The PDK used here is ASAP7 with modified .lib files: the timing, capacitance and power values were changed, while the .lef, .gds and wire RC files are unchanged. All results below are for the modified .lib, and differ from what the original PDK gives.

$ cat src/rtl/mem_port_arbiter.sv
`default_nettype none
//==============================================================================
// Module   : mem_port_arbiter
// Purpose  : Arbitrates one single-ported unified instruction/data memory
//            between the fetch stage (IF) and the memory stage (DM). Each
//            access is a fixed-latency transaction. A global stall is raised
//            while either requester is waiting.
// Revision : 1.0 - initial release
//
// Optional feature (macro MEM_ARB_PERF_CNT_EN):
//   When defined, adds saturating 32-bit wait-cycle counters perf_if_wait_o
//   and perf_dm_wait_o. When undefined, those ports and counters do not exist.
//
// Ports:
//   clk_i        : clock, rising edge
//   rst_ni       : asynchronous active-low reset
//   if_req_i     : fetch read request, held until if_valid_o
//   if_addr_i    : fetch address
//   if_rdata_o   : fetched instruction (held until the next IF completion)
//   if_valid_o   : one-cycle IF completion pulse
//   dm_req_i     : data request, held until dm_valid_o
//   dm_we_i      : 1 = write, 0 = read
//   dm_addr_i    : data address
//   dm_wdata_i   : write data
//   dm_be_i      : byte enables
//   dm_rdata_o   : load data (held until the next DM read completion)
//   dm_valid_o   : one-cycle DM completion pulse (reads and writes)
//   mem_en_o     : memory access strobe (one cycle per transaction)
//   mem_we_o     : memory write enable
//   mem_addr_o   : memory address
//   mem_wdata_o  : memory write data
//   mem_be_o     : memory byte enables
//   mem_rdata_i  : memory read data, valid MEM_LATENCY cycles after mem_en_o
//   stall_o      : pipeline stall
//   perf_if_wait_o / perf_dm_wait_o : wait-cycle counters (optional)
//==============================================================================
module mem_port_arbiter #(
   parameter int DATA_WIDTH   = 32,
   parameter int ADDR_WIDTH   = 32,
   parameter int MEM_LATENCY  = 2,
   parameter int STARVE_LIMIT = 4
) (
   input  logic                  clk_i,
   input  logic                  rst_ni,
   input  logic                  if_req_i,
   input  logic [ADDR_WIDTH-1:0] if_addr_i,
   output logic [DATA_WIDTH-1:0] if_rdata_o,
   output logic                  if_valid_o,
   input  logic                  dm_req_i,
   input  logic                  dm_we_i,
   input  logic [ADDR_WIDTH-1:0] dm_addr_i,
   input  logic [DATA_WIDTH-1:0] dm_wdata_i,
   input  logic [3:0]            dm_be_i,
   output logic [DATA_WIDTH-1:0] dm_rdata_o,
   output logic                  dm_valid_o,
   output logic                  mem_en_o,
   output logic                  mem_we_o,
   output logic [ADDR_WIDTH-1:0] mem_addr_o,
   output logic [DATA_WIDTH-1:0] mem_wdata_o,
   output logic [3:0]            mem_be_o,
   input  logic [DATA_WIDTH-1:0] mem_rdata_i,
`ifdef MEM_ARB_PERF_CNT_EN
   output logic [31:0]           perf_if_wait_o,
   output logic [31:0]           perf_dm_wait_o,
`endif
   output logic                  stall_o
);

   localparam int CNT_W = $clog2(MEM_LATENCY + 1);
   localparam int STV_W = $clog2(STARVE_LIMIT + 1);

   typedef enum logic [1:0] {
      IDLE    = 2'd0,
      BUSY_IF = 2'd1,
      BUSY_DM = 2'd2
   } state_e;

   state_e                state_q;
   logic [CNT_W-1:0]      cnt_q;
   logic [STV_W-1:0]      starve_q;
   logic                  dm_wr_q;
   logic                  if_valid_q;
   logic                  dm_valid_q;
   logic [DATA_WIDTH-1:0] if_rdata_q;
   logic [DATA_WIDTH-1:0] dm_rdata_q;

   logic if_elig_d;
   logic dm_elig_d;
   logic starve_hit_d;
   logic grant_if_d;
   logic grant_dm_d;

   // A port is masked in its own ack cycle: its req is still high there
   // but belongs to the transaction that is just completing.
   assign if_elig_d    = if_req_i & ~if_valid_q;
   assign dm_elig_d    = dm_req_i & ~dm_valid_q;
   assign starve_hit_d = (starve_q == STV_W'(STARVE_LIMIT));

   // DM has priority except when IF has been passed over STARVE_LIMIT times.
   assign grant_dm_d = (state_q == IDLE) & dm_elig_d & ~(starve_hit_d & if_elig_d);
   assign grant_if_d = (state_q == IDLE) & if_elig_d & ~grant_dm_d;

   // Memory command is driven combinationally in the grant cycle only.
   always_comb begin
      mem_en_o    = 1'b0;
      mem_we_o    = 1'b0;
      mem_addr_o  = '0;
      mem_wdata_o = '0;
      mem_be_o    = 4'h0;
      if (grant_dm_d) begin
         mem_en_o    = 1'b1;
         mem_we_o    = dm_we_i;
         mem_addr_o  = dm_addr_i;
         mem_wdata_o = dm_wdata_i;
         mem_be_o    = dm_be_i;
      end else if (grant_if_d) begin
         mem_en_o    = 1'b1;
         mem_addr_o  = if_addr_i;
         mem_be_o    = 4'hF;
      end
   end

   always_ff @(posedge clk_i or negedge rst_ni) begin
      if (!rst_ni) begin
         state_q    <= IDLE;
         cnt_q      <= '0;
         starve_q   <= '0;
         dm_wr_q    <= 1'b0;
         if_valid_q <= 1'b0;
         dm_valid_q <= 1'b0;
         if_rdata_q <= '0;
         dm_rdata_q <= '0;
      end else begin
         if_valid_q <= 1'b0;
         dm_valid_q <= 1'b0;
         case (state_q)
            IDLE: begin
               if (grant_dm_d) begin
                  state_q <= BUSY_DM;
                  cnt_q   <= CNT_W'(MEM_LATENCY);
                  dm_wr_q <= dm_we_i;
                  // Bounded: with starve_q at the limit and IF eligible,
                  // IF wins, so this increment never exceeds the limit.
                  starve_q <= if_elig_d ? (starve_q + STV_W'(1)) : '0;
               end else if (grant_if_d) begin
                  state_q  <= BUSY_IF;
                  cnt_q    <= CNT_W'(MEM_LATENCY);
                  starve_q <= '0;
               end
            end
            BUSY_IF: begin
               cnt_q <= cnt_q - CNT_W'(1);
               // cnt_q == 1 marks cycle T+MEM_LATENCY, when mem_rdata is valid.
               if (cnt_q == CNT_W'(1)) begin
                  if_rdata_q <= mem_rdata_i;
                  if_valid_q <= 1'b1;
                  state_q    <= IDLE;
               end
            end
            BUSY_DM: begin
               cnt_q <= cnt_q - CNT_W'(1);
               if (cnt_q == CNT_W'(1)) begin
                  if (!dm_wr_q) begin
                     dm_rdata_q <= mem_rdata_i;
                  end
                  dm_valid_q <= 1'b1;
                  state_q    <= IDLE;
               end
            end
            default: begin
               state_q <= IDLE;
            end
         endcase
      end
   end

   assign if_valid_o = if_valid_q;
   assign dm_valid_o = dm_valid_q;
   assign if_rdata_o = if_rdata_q;
   assign dm_rdata_o = dm_rdata_q;
   assign stall_o    = (if_req_i & ~if_valid_q) | (dm_req_i & ~dm_valid_q);

`ifdef MEM_ARB_PERF_CNT_EN
   logic [31:0] perf_if_q;
   logic [31:0] perf_dm_q;

   always_ff @(posedge clk_i or negedge rst_ni) begin
      if (!rst_ni) begin
         perf_if_q <= '0;
         perf_dm_q <= '0;
      end else begin
         if (if_req_i && !if_valid_q && !(&perf_if_q)) begin
            perf_if_q <= perf_if_q + 32'd1;
         end
         if (dm_req_i && !dm_valid_q && !(&perf_dm_q)) begin
            perf_dm_q <= perf_dm_q + 32'd1;
         end
      end
   end

   assign perf_if_wait_o = perf_if_q;
   assign perf_dm_wait_o = perf_dm_q;
`endif

endmodule
`default_nettype wire
$ cat config.mk
export PLATFORM = asap7
export DESIGN_NAME = mem_port_arbiter
export DESIGN_NICKNAME = d
export VERILOG_FILES = /design/src/rtl/mem_port_arbiter.sv
export SDC_FILE = /design/constraint.sdc
export NUM_CORES = 1
export LEC_CHECK = 0
export ABC_AREA = 1
export BUFFER_PORTS_ARGS = -buffer_cell BUFx2_ASAP7_75t_R
export CAP_MARGIN = 20
export CORE_UTILIZATION = 48
export CORNER = TC
export CTS_CLUSTER_DIAMETER = 30
export DETAILED_ROUTE_END_ITERATION = 8
export GPL_TIMING_DRIVEN = 0
export MAX_ROUTING_LAYER = M5
export PLACE_DENSITY = 0.82
export SLEW_MARGIN = 20
export SYNTH_ARGS = -nofsm -noshare
export SYNTH_HDL_FRONTEND = slang
export SYNTH_SLANG_ARGS = --single-unit
export TC_NLDM_LIB_FILES = /design/modified/asap7sc7p5t_AO_RVT_TT_nldm_211120.lib /design/modified/asap7sc7p5t_INVBUF_RVT_TT_nldm_220122.lib /design/modified/asap7sc7p5t_OA_RVT_TT_nldm_211120.lib /design/modified/asap7sc7p5t_SIMPLE_RVT_TT_nldm_211120.lib /design/modified/asap7sc7p5t_SEQ_RVT_TT_nldm_220123.lib
$ cat constraint.sdc
# times in ps, capacitances in fF
create_clock -name clk_i -period 430 [get_ports clk_i]
set_input_delay 107.5 -clock clk_i [delete_from_list [all_inputs] [get_ports clk_i]]
set_output_delay 107.5 -clock clk_i [all_outputs]
set_load 10 [all_outputs]
$ cat asap7_excerpts/config.mk
# From asap7/config.mk (excerpt)
# A value set with ?= is a default, which the design's own settings replace.
export DONT_USE_CELLS          = *x1p*_ASAP7* *xp*_ASAP7*
export DONT_USE_CELLS          += SDF* ICG*
export IO_PLACER_H             ?= M4
export IO_PLACER_V             ?= M5
export MIN_ROUTING_LAYER       ?= M2
export MIN_CLK_ROUTING_LAYER   ?= M4
export MAX_ROUTING_LAYER       ?= M7
$ cat asap7_excerpts/tech.lef
# From asap7/lef/asap7_tech_1x_201209.lef (excerpt)
LAYER M1
  TYPE ROUTING ;
  DIRECTION VERTICAL ;
  PITCH 0.036 ;
  WIDTH 0.018 ;
END M1
LAYER M2
  TYPE ROUTING ;
  DIRECTION HORIZONTAL ;
  WIDTH 0.018 ;
  PITCH 0.045 0.036 ;
END M2
LAYER M3
  TYPE ROUTING ;
  DIRECTION VERTICAL ;
  PITCH 0.036 ;
  WIDTH 0.018 ;
END M3
LAYER M4
  TYPE ROUTING ;
  DIRECTION HORIZONTAL ;
  PITCH 0.048 ;
  WIDTH 0.024 ;
END M4
LAYER M5
  TYPE ROUTING ;
  DIRECTION VERTICAL ;
  PITCH 0.048 ;
  WIDTH 0.024 ;
END M5
LAYER M6
  TYPE ROUTING ;
  DIRECTION HORIZONTAL ;
  PITCH 0.064 ;
  WIDTH 0.032 ;
END M6
LAYER M7
  TYPE ROUTING ;
  DIRECTION VERTICAL ;
  PITCH 0.064 ;
  WIDTH 0.032 ;
  TYPE ROUTING ;
  DIRECTION VERTICAL ;
END M7
# From asap7/lef/asap7sc7p5t_28_R_1x_220121a.lef (excerpt)
SITE asap7sc7p5t
  CLASS CORE ;
  SIZE 0.054 BY 0.270 ;
END asap7sc7p5t
$ cat asap7_excerpts/setRC.tcl
# From asap7/setRC.tcl (excerpt)
# Resistance in kohm and capacitance in fF, per um of wire. Final timing uses extracted values instead.
set_layer_rc -layer M2 -resistance 4.62311E-02 -capacitance 1.84542E-01
set_layer_rc -layer M3 -resistance 3.63251E-02 -capacitance 1.53955E-01
set_layer_rc -layer M4 -resistance 2.03083E-02 -capacitance 1.89434E-01
set_layer_rc -layer M5 -resistance 1.93005E-02 -capacitance 1.71593E-01
set_layer_rc -layer M6 -resistance 1.18619E-02 -capacitance 1.76146E-01
set_layer_rc -layer M7 -resistance 1.25311E-02 -capacitance 1.47030E-01
set_wire_rc -signal -resistance 3.23151E-02 -capacitance 1.73323E-01
set_wire_rc -clock -resistance 5.13971E-02 -capacitance 1.44549E-01
$ cat asap7_excerpts/modified/cells.lib
/* modified .lib (not the original values) */
/* An excerpt, not the whole library; the values are the modified ones that the flow read. It holds,
   for a selection of cell families, the type with the most instances after synthesis (run 1). Some
   cells of the worst setup path after synthesis (run 1) are included. Some of that path's arcs have
   their delay table, with only the index points near the path's slews and loads. The other tables
   are samples, cut to their first index points. All files have the units and conditions of the
   first. Everything else is left out. */
/* /design/modified/asap7sc7p5t_AO_RVT_TT_nldm_211120.lib (modified) */
library (asap7sc7p5t_AO_RVT_TT_nldm_211120) {
  delay_model : table_lookup;
  capacitive_load_unit (1,ff);
  leakage_power_unit : "1pW";
  time_unit : "1ps";
  voltage_unit : "1V";
  input_threshold_pct_fall : 50;
  input_threshold_pct_rise : 50;
  nom_voltage : 0.7;
  output_threshold_pct_fall : 50;
  output_threshold_pct_rise : 50;
  slew_lower_threshold_pct_fall : 10;
  slew_lower_threshold_pct_rise : 10;
  slew_upper_threshold_pct_fall : 90;
  slew_upper_threshold_pct_rise : 90;
  lu_table_template (delay_template_7x7_x1) {
    variable_1 : input_net_transition;
    variable_2 : total_output_net_capacitance;
  }
  cell (AO21x1_ASAP7_75t_R) {
    area : 0.08748;
    leakage_power () {
      value : 285.133;
    }
    pin (Y) {
      direction : output;
      function : "(A1 * A2) + (B)";
      max_capacitance : 46.08;
      timing () {
        related_pin : "A1";
        timing_sense : positive_unate;
        timing_type : combinational;
        cell_rise (delay_template_7x7_x1) {
          index_1 ("5, 10");
          index_2 ("0.72, 1.44");
          values ( \
            "20.3625, 24.3591", \
            "21.7155, 25.7102" \
          );
        }
      }
    }
    pin (A1) {
      direction : input;
      capacitance : 0.611627;
    }
    pin (A2) {
      direction : input;
      capacitance : 0.627022;
    }
    pin (B) {
      direction : input;
      capacitance : 0.627811;
    }
  }
}
/* /design/modified/asap7sc7p5t_INVBUF_RVT_TT_nldm_220122.lib (modified) */
library (asap7sc7p5t_INVBUF_RVT_TT_nldm_211120) {
  lu_table_template (delay_template_7x7_x1) {
    variable_1 : input_net_transition;
    variable_2 : total_output_net_capacitance;
  }
  power_lut_template (power_template_7x7_x1) {
    variable_1 : input_transition_time;
    variable_2 : total_output_net_capacitance;
  }
  cell (BUFx12f_ASAP7_75t_R) {
    area : 0.26244;
    leakage_power () {
      value : 1653.46;
    }
    pin (Y) {
      direction : output;
      function : "A";
      max_capacitance : 368.64;
      timing () {
        related_pin : "A";
        timing_sense : positive_unate;
        timing_type : combinational;
        cell_rise (delay_template_7x7_x1) {
          index_1 ("5, 10");
          index_2 ("5.76, 11.52");
          values ( \
            "21.2607, 24.8853", \
            "23.7454, 27.3658" \
          );
        }
      }
    }
    pin (A) {
      direction : input;
      capacitance : 2.78803;
    }
  }
  cell (INVx1_ASAP7_75t_R) {
    area : 0.04374;
    leakage_power () {
      value : 107.433;
    }
    pin (Y) {
      direction : output;
      function : "!A";
      max_capacitance : 46.08;
      timing () {
        related_pin : "A";
        timing_sense : negative_unate;
        timing_type : combinational;
        cell_rise (delay_template_7x7_x1) {
          index_1 ("5, 10");
          index_2 ("0.72, 1.44, 2.88");
          values ( \
            "7.87415, 11.219, 17.7561", \
            "9.91727, 13.2421, 19.7367" \
          );
        }
      }
      internal_power () {
        related_pin : "A";
        rise_power (power_template_7x7_x1) {
          index_1 ("5, 10");
          index_2 ("0.72, 1.44");
          values ( \
            "0.100908, 0.103548", \
            "0.0964767, 0.0989675" \
          );
        }
      }
    }
    pin (A) {
      direction : input;
      capacitance : 0.607529;
    }
  }
}
/* /design/modified/asap7sc7p5t_OA_RVT_TT_nldm_211120.lib (modified) */
library (asap7sc7p5t_OA_RVT_TT_nldm_211120) {
  lu_table_template (delay_template_7x7_x1) {
    variable_1 : input_net_transition;
    variable_2 : total_output_net_capacitance;
  }
  cell (OAI21x1_ASAP7_75t_R) {
    area : 0.11664;
    leakage_power () {
      value : 245.149;
    }
    pin (Y) {
      direction : output;
      function : "(!A1 * !A2) + (!B)";
      max_capacitance : 46.08;
      timing () {
        related_pin : "A2";
        timing_sense : negative_unate;
        timing_type : combinational;
        cell_rise (delay_template_7x7_x1) {
          index_1 ("10, 20");
          index_2 ("5.76, 11.52");
          values ( \
            "30.1128, 51.5097", \
            "32.6882, 54.0524" \
          );
        }
      }
    }
    pin (A1) {
      direction : input;
      capacitance : 1.0679;
    }
    pin (A2) {
      direction : input;
      capacitance : 0.914397;
    }
    pin (B) {
      direction : input;
      capacitance : 1.20066;
    }
  }
}
/* /design/modified/asap7sc7p5t_SIMPLE_RVT_TT_nldm_211120.lib (modified) */
library (asap7sc7p5t_SIMPLE_RVT_TT_nldm_211120) {
  lu_table_template (delay_template_7x7_x1) {
    variable_1 : input_net_transition;
    variable_2 : total_output_net_capacitance;
  }
  power_lut_template (power_template_7x7_x1) {
    variable_1 : input_transition_time;
    variable_2 : total_output_net_capacitance;
  }
  cell (AND2x2_ASAP7_75t_R) {
    area : 0.08748;
    leakage_power () {
      value : 304.066;
    }
    pin (Y) {
      direction : output;
      function : "(A * B)";
      max_capacitance : 92.16;
      timing () {
        related_pin : "A";
        timing_sense : positive_unate;
        timing_type : combinational;
        cell_rise (delay_template_7x7_x1) {
          index_1 ("5, 10");
          index_2 ("1.44, 2.88");
          values ( \
            "19.033, 22.5426", \
            "20.2194, 23.7184" \
          );
        }
      }
    }
    pin (A) {
      direction : input;
      capacitance : 0.473659;
    }
    pin (B) {
      direction : input;
      capacitance : 0.515796;
    }
  }
  cell (NAND2x1_ASAP7_75t_R) {
    area : 0.08748;
    leakage_power () {
      value : 165.136;
    }
    pin (Y) {
      direction : output;
      function : "(!A) + (!B)";
      max_capacitance : 46.08;
    }
    pin (A) {
      direction : input;
      capacitance : 1.33675;
    }
    pin (B) {
      direction : input;
      capacitance : 1.33695;
    }
  }
  cell (NAND2x2_ASAP7_75t_R) {
    area : 0.1458;
    pin (Y) {
      direction : output;
      function : "(!A) + (!B)";
      max_capacitance : 92.16;
      timing () {
        related_pin : "A";
        timing_sense : negative_unate;
        timing_type : combinational;
        cell_rise (delay_template_7x7_x1) {
          index_1 ("40, 80");
          index_2 ("1.44, 2.88, 5.76");
          values ( \
            "18.4356, 21.9966, 27.9149", \
            "25.1456, 30.1727, 38.1463" \
          );
        }
      }
    }
    pin (A) {
      direction : input;
      capacitance : 2.59477;
    }
    pin (B) {
      direction : input;
      capacitance : 2.75335;
    }
  }
  cell (NOR2x1_ASAP7_75t_R) {
    area : 0.08748;
    leakage_power () {
      value : 178.076;
    }
    pin (Y) {
      direction : output;
      function : "(!A * !B)";
      max_capacitance : 46.08;
      timing () {
        related_pin : "A";
        timing_sense : negative_unate;
        timing_type : combinational;
        cell_rise (delay_template_7x7_x1) {
          index_1 ("5, 10");
          index_2 ("0.72, 1.44, 2.88");
          values ( \
            "7.31197, 9.52236, 13.8769", \
            "8.49657, 10.7244, 15.1015" \
          );
        }
      }
      internal_power () {
        related_pin : "B";
        rise_power (power_template_7x7_x1) {
          index_1 ("5, 10");
          index_2 ("0.72, 1.44");
          values ( \
            "0.218958, 0.223249", \
            "0.212016, 0.218619" \
          );
        }
      }
    }
    pin (A) {
      direction : input;
      capacitance : 1.08147;
    }
    pin (B) {
      direction : input;
      capacitance : 1.09855;
    }
  }
  cell (OR2x6_ASAP7_75t_R) {
    area : 0.17496;
    pin (Y) {
      direction : output;
      function : "(A) + (B)";
      max_capacitance : 184.32;
      timing () {
        related_pin : "A";
        timing_sense : positive_unate;
        timing_type : combinational;
        cell_rise (delay_template_7x7_x1) {
          index_1 ("10, 20, 40, 80");
          index_2 ("2.88, 5.76");
          values ( \
            "15.229, 17.1872", \
            "17.805, 19.7456", \
            "22.3503, 24.3101", \
            "28.5728, 30.669" \
          );
        }
      }
    }
    pin (A) {
      direction : input;
      capacitance : 1.02693;
    }
    pin (B) {
      direction : input;
      capacitance : 1.01295;
    }
  }
  cell (OR3x1_ASAP7_75t_R) {
    area : 0.08748;
    leakage_power () {
      value : 244.003;
    }
    pin (Y) {
      direction : output;
      function : "(A) + (B) + (C)";
      max_capacitance : 46.08;
    }
    pin (A) {
      direction : input;
      capacitance : 0.597424;
    }
    pin (B) {
      direction : input;
      capacitance : 0.558593;
    }
    pin (C) {
      direction : input;
      capacitance : 0.558881;
    }
  }
  cell (TIEHIx1_ASAP7_75t_R) {
    area : 0.04374;
    leakage_power () {
      value : 2.26223;
    }
    pin (H) {
      direction : output;
      function : "1";
    }
  }
  cell (XOR2x2_ASAP7_75t_R) {
    area : 0.16038;
    leakage_power () {
      value : 294.333;
    }
    pin (Y) {
      direction : output;
      function : "(A * !B) + (!A * B)";
      max_capacitance : 92.16;
      timing () {
        related_pin : "A";
        timing_sense : positive_unate;
        timing_type : combinational;
        when : "!B";
        cell_rise (delay_template_7x7_x1) {
          index_1 ("5, 10");
          index_2 ("1.44, 2.88");
          values ( \
            "24.6371, 28.8155", \
            "25.9273, 30.1028" \
          );
        }
      }
    }
    pin (A) {
      direction : input;
      capacitance : 0.893212;
    }
    pin (B) {
      direction : input;
      capacitance : 0.94287;
    }
  }
}
/* /design/modified/asap7sc7p5t_SEQ_RVT_TT_nldm_220123.lib (modified) */
library (asap7sc7p5t_SEQ_RVT_TT_nldm_220123) {
  lu_table_template (delay_template_7x7) {
    variable_1 : input_net_transition;
    variable_2 : total_output_net_capacitance;
  }
  power_lut_template (passive_power_template_7x1) {
    variable_1 : input_transition_time;
  }
  cell (DFFASRHQNx1_ASAP7_75t_R) {
    area : 0.37908;
    leakage_power () {
      value : 507.857;
    }
    pin (QN) {
      direction : output;
      function : "IQN";
      max_capacitance : 46.08;
      timing () {
        related_pin : "CLK";
        timing_sense : non_unate;
        timing_type : rising_edge;
        cell_fall (delay_template_7x7) {
          index_1 ("5, 10");
          index_2 ("5.76, 11.52");
          values ( \
            "98.3873, 124.757", \
            "100.497, 126.873" \
          );
        }
      }
    }
    pin (CLK) {
      direction : input;
      capacitance : 0.587882;
      internal_power () {
        when : "(!D * !RESETN * !SETN * !QN)";
        rise_power (passive_power_template_7x1) {
          index_1 ("5, 10, 20");
          values ( \
            "0.296386, 0.29316, 0.287743" \
          );
        }
      }
    }
    pin (D) {
      direction : input;
      capacitance : 0.713332;
    }
    pin (RESETN) {
      direction : input;
      capacitance : 0.939533;
    }
    pin (SETN) {
      direction : input;
      capacitance : 1.3709;
    }
    ff (IQN,IQNN) {
      clear : "!SETN";
      clocked_on : "CLK";
      next_state : "!D";
      preset : "!RESETN";
    }
  }
}
The following results are with the modified .lib, not the original.
* Use of the excerpt's cells after synthesis (run 1)
** Cells by type
- INVx1 :: number 176, area 7.698 µm²
- NOR2x1 :: number 143, area 12.510 µm²
- DFFASRHQNx1 :: number 74, area 28.052 µm²
- OAI21x1 :: number 47, area 5.482 µm²
- OR3x1 :: number 34, area 2.974 µm²
- AO21x1 :: number 32, area 2.799 µm²
- BUFx12f :: number 9, area 2.362 µm²
- NAND2x1 :: number 6, area 0.525 µm²
- AND2x2 :: number 3, area 0.262 µm²
- OR2x6 :: number 2, area 0.350 µm²
- XOR2x2 :: number 1, area 0.160 µm²
- NAND2x2 :: number 1, area 0.146 µm²
- TIEHIx1 :: number 1, area 0.044 µm²
- types not in the excerpt (10) :: number 56, area 7.203 µm²
- all cells :: number 585, area 70.567 µm²

* Slew, load and delay along the worst setup path after synthesis (run 1)
No wires, ideal clock.
** Start of the path
- Path type :: register -> output
- Clock arrival at the launching flip-flop :: 0.0 ps
** Arc by arc
- DFFASRHQNx1 :: arc CLK->QN, edges rise->fall, input transition 0.0 ps, fanout 4, load capacitance 6.47 fF, cell delay 99.5 ps, output arrival 99.5 ps
- NAND2x2 :: arc A->Y, edges fall->rise, input transition 74.2 ps, fanout 4, load capacitance 4.23 fF, cell delay 32.6 ps, output arrival 132.2 ps
- OR2x6 :: arc A->Y, edges rise->rise, input transition 35.2 ps, fanout 1, load capacitance 2.79 fF, cell delay 21.2 ps, output arrival 153.3 ps
- BUFx12f :: arc A->Y, edges rise->rise, input transition 7.9 ps, fanout 9, load capacitance 7.06 fF, cell delay 23.5 ps, output arrival 176.9 ps
- OAI21x1 :: arc A1->Y, edges rise->fall, input transition 14.6 ps, fanout 1, load capacitance 2.79 fF, cell delay 15.3 ps, output arrival 192.2 ps
- BUFx12f :: arc A->Y, edges fall->fall, input transition 26.3 ps, fanout 10, load capacitance 14.76 fF, cell delay 37.8 ps, output arrival 230.0 ps
- BUFx12f :: arc A->Y, edges fall->fall, input transition 20.5 ps, fanout 10, load capacitance 10.57 fF, cell delay 33.2 ps, output arrival 263.2 ps
- OAI21x1 :: arc A2->Y, edges fall->rise, input transition 16.5 ps, fanout 1, load capacitance 10.00 fF, cell delay 47.5 ps, output arrival 310.7 ps
** At the end point
- Arrival time :: 310.7 ps
- Data required time :: 322.5 ps
- Setup slack :: 11.8 ps

The following results are with the modified .lib, not the original.
==> flow_summary.yaml, run 1 <==
outcome:
  status: "finished with violations"
  violations: "setup timing"
placement:
  port_buffers: 273
  gp_congestion: 0.673
  dpl_cell_area_um2: 97.0
  place_hpwl_mm: 1.49
  dp_cells: 1021
setup_path:
  cp_data_arrival_time_ps: 409
  reg2reg_slack_ps: 89
  cp.required_ps: 323
  crit_type: "reg -> out"
  r2r_cells: 10
  critPathMaxFanout: 10
  reg2reg_from: "state_q[0]$_DFFE_PN0P_"
  r2r-end: "dm_rdata_o[7]$_DFFE_PN0P_"
  worst_setup_path_end_kind: "output port"
  worst_setup_path_start_kind: "flip-flop"
clock_tree:
  cts.htree.levels: 3
  cts_root_buffer: "BUFx4"
  clk_latency_ps: 95
  cts_tree: "built"
  postCtsHoldBufs: 0
  clk_pin_slew_ps: 37
  cts_max_path_buffers: 2
  cts_made_buffers: 9
  cts_sinks: 74
synth:
  netlist-cell-type-count: 23
  syn_avg_cell_area_um2: 0.121
  synth_top_area_share: 0.398
  yosysMostFrequentCell: "INVx1"
  seq_area_frac_synth: 0.398
  synthArstFlopShare: 1.00
  synth_top_area_cell: "DFFASRHQNx1"
  syn_inst: 585
  ys_top_cells_by_area: "DFFASRHQNx1, NOR2x1, INVx1, OAI21x1, NOR2x2"
  synthFlopType: "DFFASRHQNx1"
  ys_warn_count: 1
  synth_seq_cells: 74
  synthTopCellsByCount: "INVx1, NOR2x1, DFFASRHQNx1"
  synth_area_um2: 70.6
grt:
  grt_max_degree: 34
  track_usage: 0.163
  grt_pass1_vias: 6147
  grt_pass1_wl_mm: 3.12
  grt_overflow: 0
sta:
  finalCritPeriodShare: 1.20
  finalSetupTns_ps: -4981
  fmax_mhz: 1940
  period_needed_ps: 517
  tightest_slew_ps: 81.9
  fin_skew_ps: 6.32
  rsz0062_at_grt: "true"
  whs_ps: 8.75
  hold_viol: 0
  setup_violations: 70
  slew_viol_final: 0
  relSlewSlack: 0.744
  layout_setup_ws_ps: -86.8
detailed_routing:
  route.detailed.drc: 0
  ant_nets: 0
  vias: 6262
  wl_per_cell_um: 1.96
  wirelength_mm: 2.08
  drt-vias-per-instance: 5.92
  initialDrtViolationCount: 103
  drtPass1Iterations: 4
die:
  io_pins: 274
  die_w_um: 14.1
  num_rows: 44
  dieArea_um2: 199
  core_um2: 144
  die_y_um: 14.1
  initial_utilization: 0.491
pwr:
  p_per_area_mw_per_mm2: 16500
  p_leak_nw: 201
  total_power_mw: 1.81
  vdd_drop_max_mv: 3.94
run:
  drv_cap: 0
finish:
  drive_gt1_frac: 0.428
  final_area_um2: 109
  num_antenna_cells: 0
  fin_cells: 1057
  fillers: 668
  syn_to_final_growth_pct: 54.8
  final_nets: 1102
hold_path:
  hp-class: "in -> async"
## how the worst max path moves through the flow
stage | slack [ps] | cells past startpoint | endpoint | start
floorplan | 12 | 7 | mem_addr_o[26] | state_q[1]$_DFFE_PN0P_
global placement | -39 | 8 | mem_addr_o[29] | if_req_i
detailed placement | -40 | 8 | mem_addr_o[29] | if_req_i
CTS | -87 | 7 | mem_addr_o[29] | if_valid_o$_DFF_PN0_
global route | -104 | 7 | mem_be_o[3] | starve_q[0]$_DFFE_PN0P_
finish | -87 | 8 | mem_addr_o[29] | state_q[1]$_DFFE_PN0P_
## cell families (layout without fill, tap and decap cells)
family	after synthesis	count (layout)	share of synthesized area
other	1	74	0.000620
XOR/XNOR	1	1	0.00227
AO/OA/AOI/OAI	79	79	0.117
flip-flops	74	74	0.398
AND/OR/NAND/NOR	222	222	0.305
buffers and inverters	208	519	0.177
## final cells by class
| type | count | area, µm² | area share |
|---|---|---|---|
| Clock inverter | 6 | 0.700 | 0.00641 |
| Tap cell | 88 | 2.57 | 0.0235 |
| Tie cell | 74 | 3.24 | 0.0296 |
| Buffer | 27 | 4.45 | 0.0407 |
| Multi-Input combinational cell | 302 | 32.0 | 0.293 |
| Clock buffer | 9 | 0.919 | 0.00841 |
| Timing Repair Buffer | 298 | 29.3 | 0.268 |
| Sequential cell | 74 | 28.1 | 0.257 |
| Inverter | 179 | 8.00 | 0.0733 |
## worst max-delay path: stages (launching register included)
cell         delay (ps)
DFFASRHQNx1          98
NAND2x2              24
OR2x6                19
BUFx12f              24
OAI21x1              16
BUFx12f              38
BUFx12f              34
OAI21x1              18
BUFx6f               37
## sequential cells by signal (all words and copies together) (netlist names)
name and count:
dm_rdata_o 32, if_rdata_o 32, starve_q 3, cnt_q 2
state_q 2, dm_valid_o 1, dm_wr_q 1, if_valid_o 1
## repair_timing
action	4_1_cts	5_1_grt
setup endpoints to repair	71	71
pin swaps	3	4
cloned	4	0
resized for setup	254	12
setup buffers	14	7
endpoints found under the hold margin	0	0
## power breakdown
part	total (mW)	switching [mW]	internal [mW]
Clock	0.119	0.0863	0.0330
Sequential	0.413	0.0523	0.360
Combinational	1.27	0.908	0.366
Total	1.81	1.05	0.759
## placed cells by master, fill, tap and decap left out, types with 10 or more instances in the layout
cell type | Yosys | final
AO21x1 | 32 | 32
BUFx12f | 9 | 17
BUFx2 | 7 | 212
BUFx4 | 0 | 10
BUFx6f | 8 | 81
DFFASRHQNx1 | 74 | 74
INVx1 | 176 | 176
NOR2x1 | 143 | 109
NOR2x2 | 30 | 64
OAI21x1 | 47 | 47
OR3x1 | 34 | 34
TIEHIx1 | 1 | 74
## metal layers
layer | global-route usage | vias to the layer above | share of wire | routed length [µm]
M2 | 0.263 | 3245 | 0.32 | 667
M5 | 0.0412 | 0 | 0.057 | 118
M7 | - | - | 0 | 0
M4 | 0.0619 | 127 | 0.16 | 334
M3 | 0.248 | 541 | 0.46 | 956
M6 | - | 0 | 0 | 0
M1 | - | 2349 | - | -
## through the flow
| step | worst slack (ps) | utilization |
|---|---|---|
| after floorplan | 11.8 | - |
| after global placement | -38.6 | 0.670 |
| after detailed placement | -39.6 | 0.675 |
| after CTS | -86.8 | 0.756 |
| after global routing | -104 | 0.760 |
| final | -86.8 | 0.760 |
(Power assumes the default switching activity.)
==> run 2: changes to the inputs <==
--- a/config.mk
+++ b/config.mk
@@ -15,6 +15,7 @@
 export GPL_TIMING_DRIVEN = 0
 export MAX_ROUTING_LAYER = M5
 export PLACE_DENSITY = 0.82
+export REMOVE_ABC_BUFFERS = 1
 export SLEW_MARGIN = 20
 export SYNTH_ARGS = -nofsm -noshare
 export SYNTH_HDL_FRONTEND = slang
The following results are with the modified .lib, not the original.
==> run 2 against run 1 <==
Compared with the run above: the run still ends with setup timing unresolved; wire length shrank 12%; first-iteration DRC count is 21% lower; clock skew fell by 0.25 ps; worst setup slack better by 11 ps; cell area down 4.4%; register-to-register slack got worse by 73 ps; global-route usage is 2.2 points lower; flip-flop and latch count stayed put; maximum frequency grew 2.2%; sequential share of layout area rose by 1.2 points; critical endpoint is now mem_addr_o[10].
==> flow_summary.yaml, run 2 (synthesized netlist as in run 1, its figures left out) <==
outcome:
  status: "finished with violations"
  violations: "setup timing"
sta:
  finalSetupTns_ps: -3924
  finalCritPeriodShare: 1.18
  whs_ps: 10.3
  slew_viol_final: 0
  period_needed_ps: 506
  hold_viol: 0
  setup_violations: 71
  fin_skew_ps: 6.07
  layout_setup_ws_ps: -75.7
  tightest_slew_ps: 102
  rsz0062_at_grt: "true"
  relSlewSlack: 0.680
  fmax_mhz: 1980
detailed_routing:
  wl_per_cell_um: 1.75
  route.detailed.drc: 0
  drt-vias-per-instance: 5.75
  wl_m3_um: 827
  ant_nets: 0
  vias: 5999
  m2Wirelength_um: 599
  initialDrtViolationCount: 81
  drtPass1Iterations: 3
  wl_m4_um: 311
  wirelength_mm: 1.83
setup_path:
  cp_data_arrival_time_ps: 398
  worst_setup_path_end_kind: "output port"
  r2r_cells: 8
  reg2reg_slack_ps: 16
  worst_setup_path_start_kind: "flip-flop"
  crit_type: "reg -> out"
  reg2reg_from: "state_q[0]$_DFFE_PN0P_"
  critPathMaxFanout: 6
  cp.required_ps: 323
  r2r-end: "if_rdata_o[27]$_DFFE_PN0P_"
die:
  dieArea_um2: 199
  die_w_um: 14.1
  core_um2: 144
  io_pins: 274
  initial_utilization: 0.491
  num_rows: 44
  die_y_um: 14.1
finish:
  final_nets: 1088
  most-common-layout-cells: "BUFx2, INVx1, NOR2x1, BUFx6f"
  final_area_um2: 104
  final_common_cell: "BUFx2"
  syn_to_final_growth_pct: 48.0
  num_antenna_cells: 0
  finish.utilization: 0.727
  drive_gt1_frac: 0.389
  fin_cells: 1044
hold_path:
  hp-class: "in -> async"
clock_tree:
  postCtsHoldBufs: 0
  cts_max_path_buffers: 2
  clk_pin_slew_ps: 38
  cts_root_buffer: "BUFx4"
  cts_tree: "built"
  cts_sinks: 74
  clk_latency_ps: 96
  cts_made_buffers: 9
  cts.htree.levels: 3
pwr:
  vdd_drop_max_mv: 3.68
  total_power_mw: 1.74
  p_per_area_mw_per_mm2: 16700
  p_leak_nw: 183
placement:
  gp_congestion: 0.635
  dpl_cell_area_um2: 94.0
  port_buffers: 273
  dp_cells: 1002
  post-place-ws_ps: -180
  place_hpwl_mm: 1.36
run:
  drv_cap: 0
grt:
  track_usage: 0.141
  grt_pass1_vias: 5657
  grt_overflow: 0
  grt_pass1_wl_mm: 2.76
  grt_max_degree: 40
## run 2: cell count changes in the layout (fill, tap and decap cells not counted), sizes merged
| cell | change |
|---|---|
| NOR3 | +1 |
| CKINVDC | -1 |
| OR2 | +2 |
| INV | +2 |
| BUF | -17 |
## run 2: layer usage
| metal | track usage | share of wire | up-vias |
|---|---|---|---|
| M1 | - | - | 2325 |
| M2 | 0.220 | 0.33 | 3065 |
| M3 | 0.211 | 0.45 | 505 |
| M4 | 0.0658 | 0.17 | 104 |
| M5 | 0.0384 | 0.048 | 0 |
| M6 | - | 0 | 0 |
| M7 | - | 0 | - |
## run 2: worst max-delay path: stages (launching register included)
cell and delay, ps:
DFFASRHQNx1 95, NAND2x2 28, BUFx6f 34, NOR2x2 9
OAI21x1 11, BUFx6f 38, BUFx12f 31, OAI21x1 14
BUFx6f 36
## run 2: layout make-up
cell class | instances | area [µm²]
clock buffer | 9 | 0.919
clock inverter | 7 | 0.525
fill | 695 | 39.3
inverter | 179 | 7.99
multi-input combinational | 305 | 30.8
sequential | 74 | 28.1
tap | 88 | 2.57
tie | 74 | 3.24
timing repair buffer | 308 | 30.3
## run 2: power by group
group,switching [mW],internal [mW]
sequential,0.0529,0.360
combinational,0.877,0.332
clock,0.0860,0.0330
## run 2: what timing repair did
| item | 4_1_cts | 5_1_grt |
|---|---|---|
| pin swaps | 8 | 12 |
| gates resized for setup | 228 | 6 |
| setup buffers | 16 | 5 |
| gates cloned | 2 | 3 |
| endpoints found under the setup margin | 70 | 71 |
## run 2: worst max path at each step
stage	start	end	slack, ps	cells after the start
3_3_place_gp	if_req_i	mem_addr_o[10]	-226	6
6_report	if_valid_o$_DFF_PN0_	mem_addr_o[10]	-76	8
5_1_grt	if_valid_o$_DFF_PN0_	mem_addr_o[10]	-92	8
2_1_floorplan	if_req_i	mem_be_o[0]	-139	4
3_5_place_dp	if_req_i	mem_addr_o[10]	-180	8
4_1_cts	if_valid_o$_DFF_PN0_	mem_addr_o[5]	-76	8
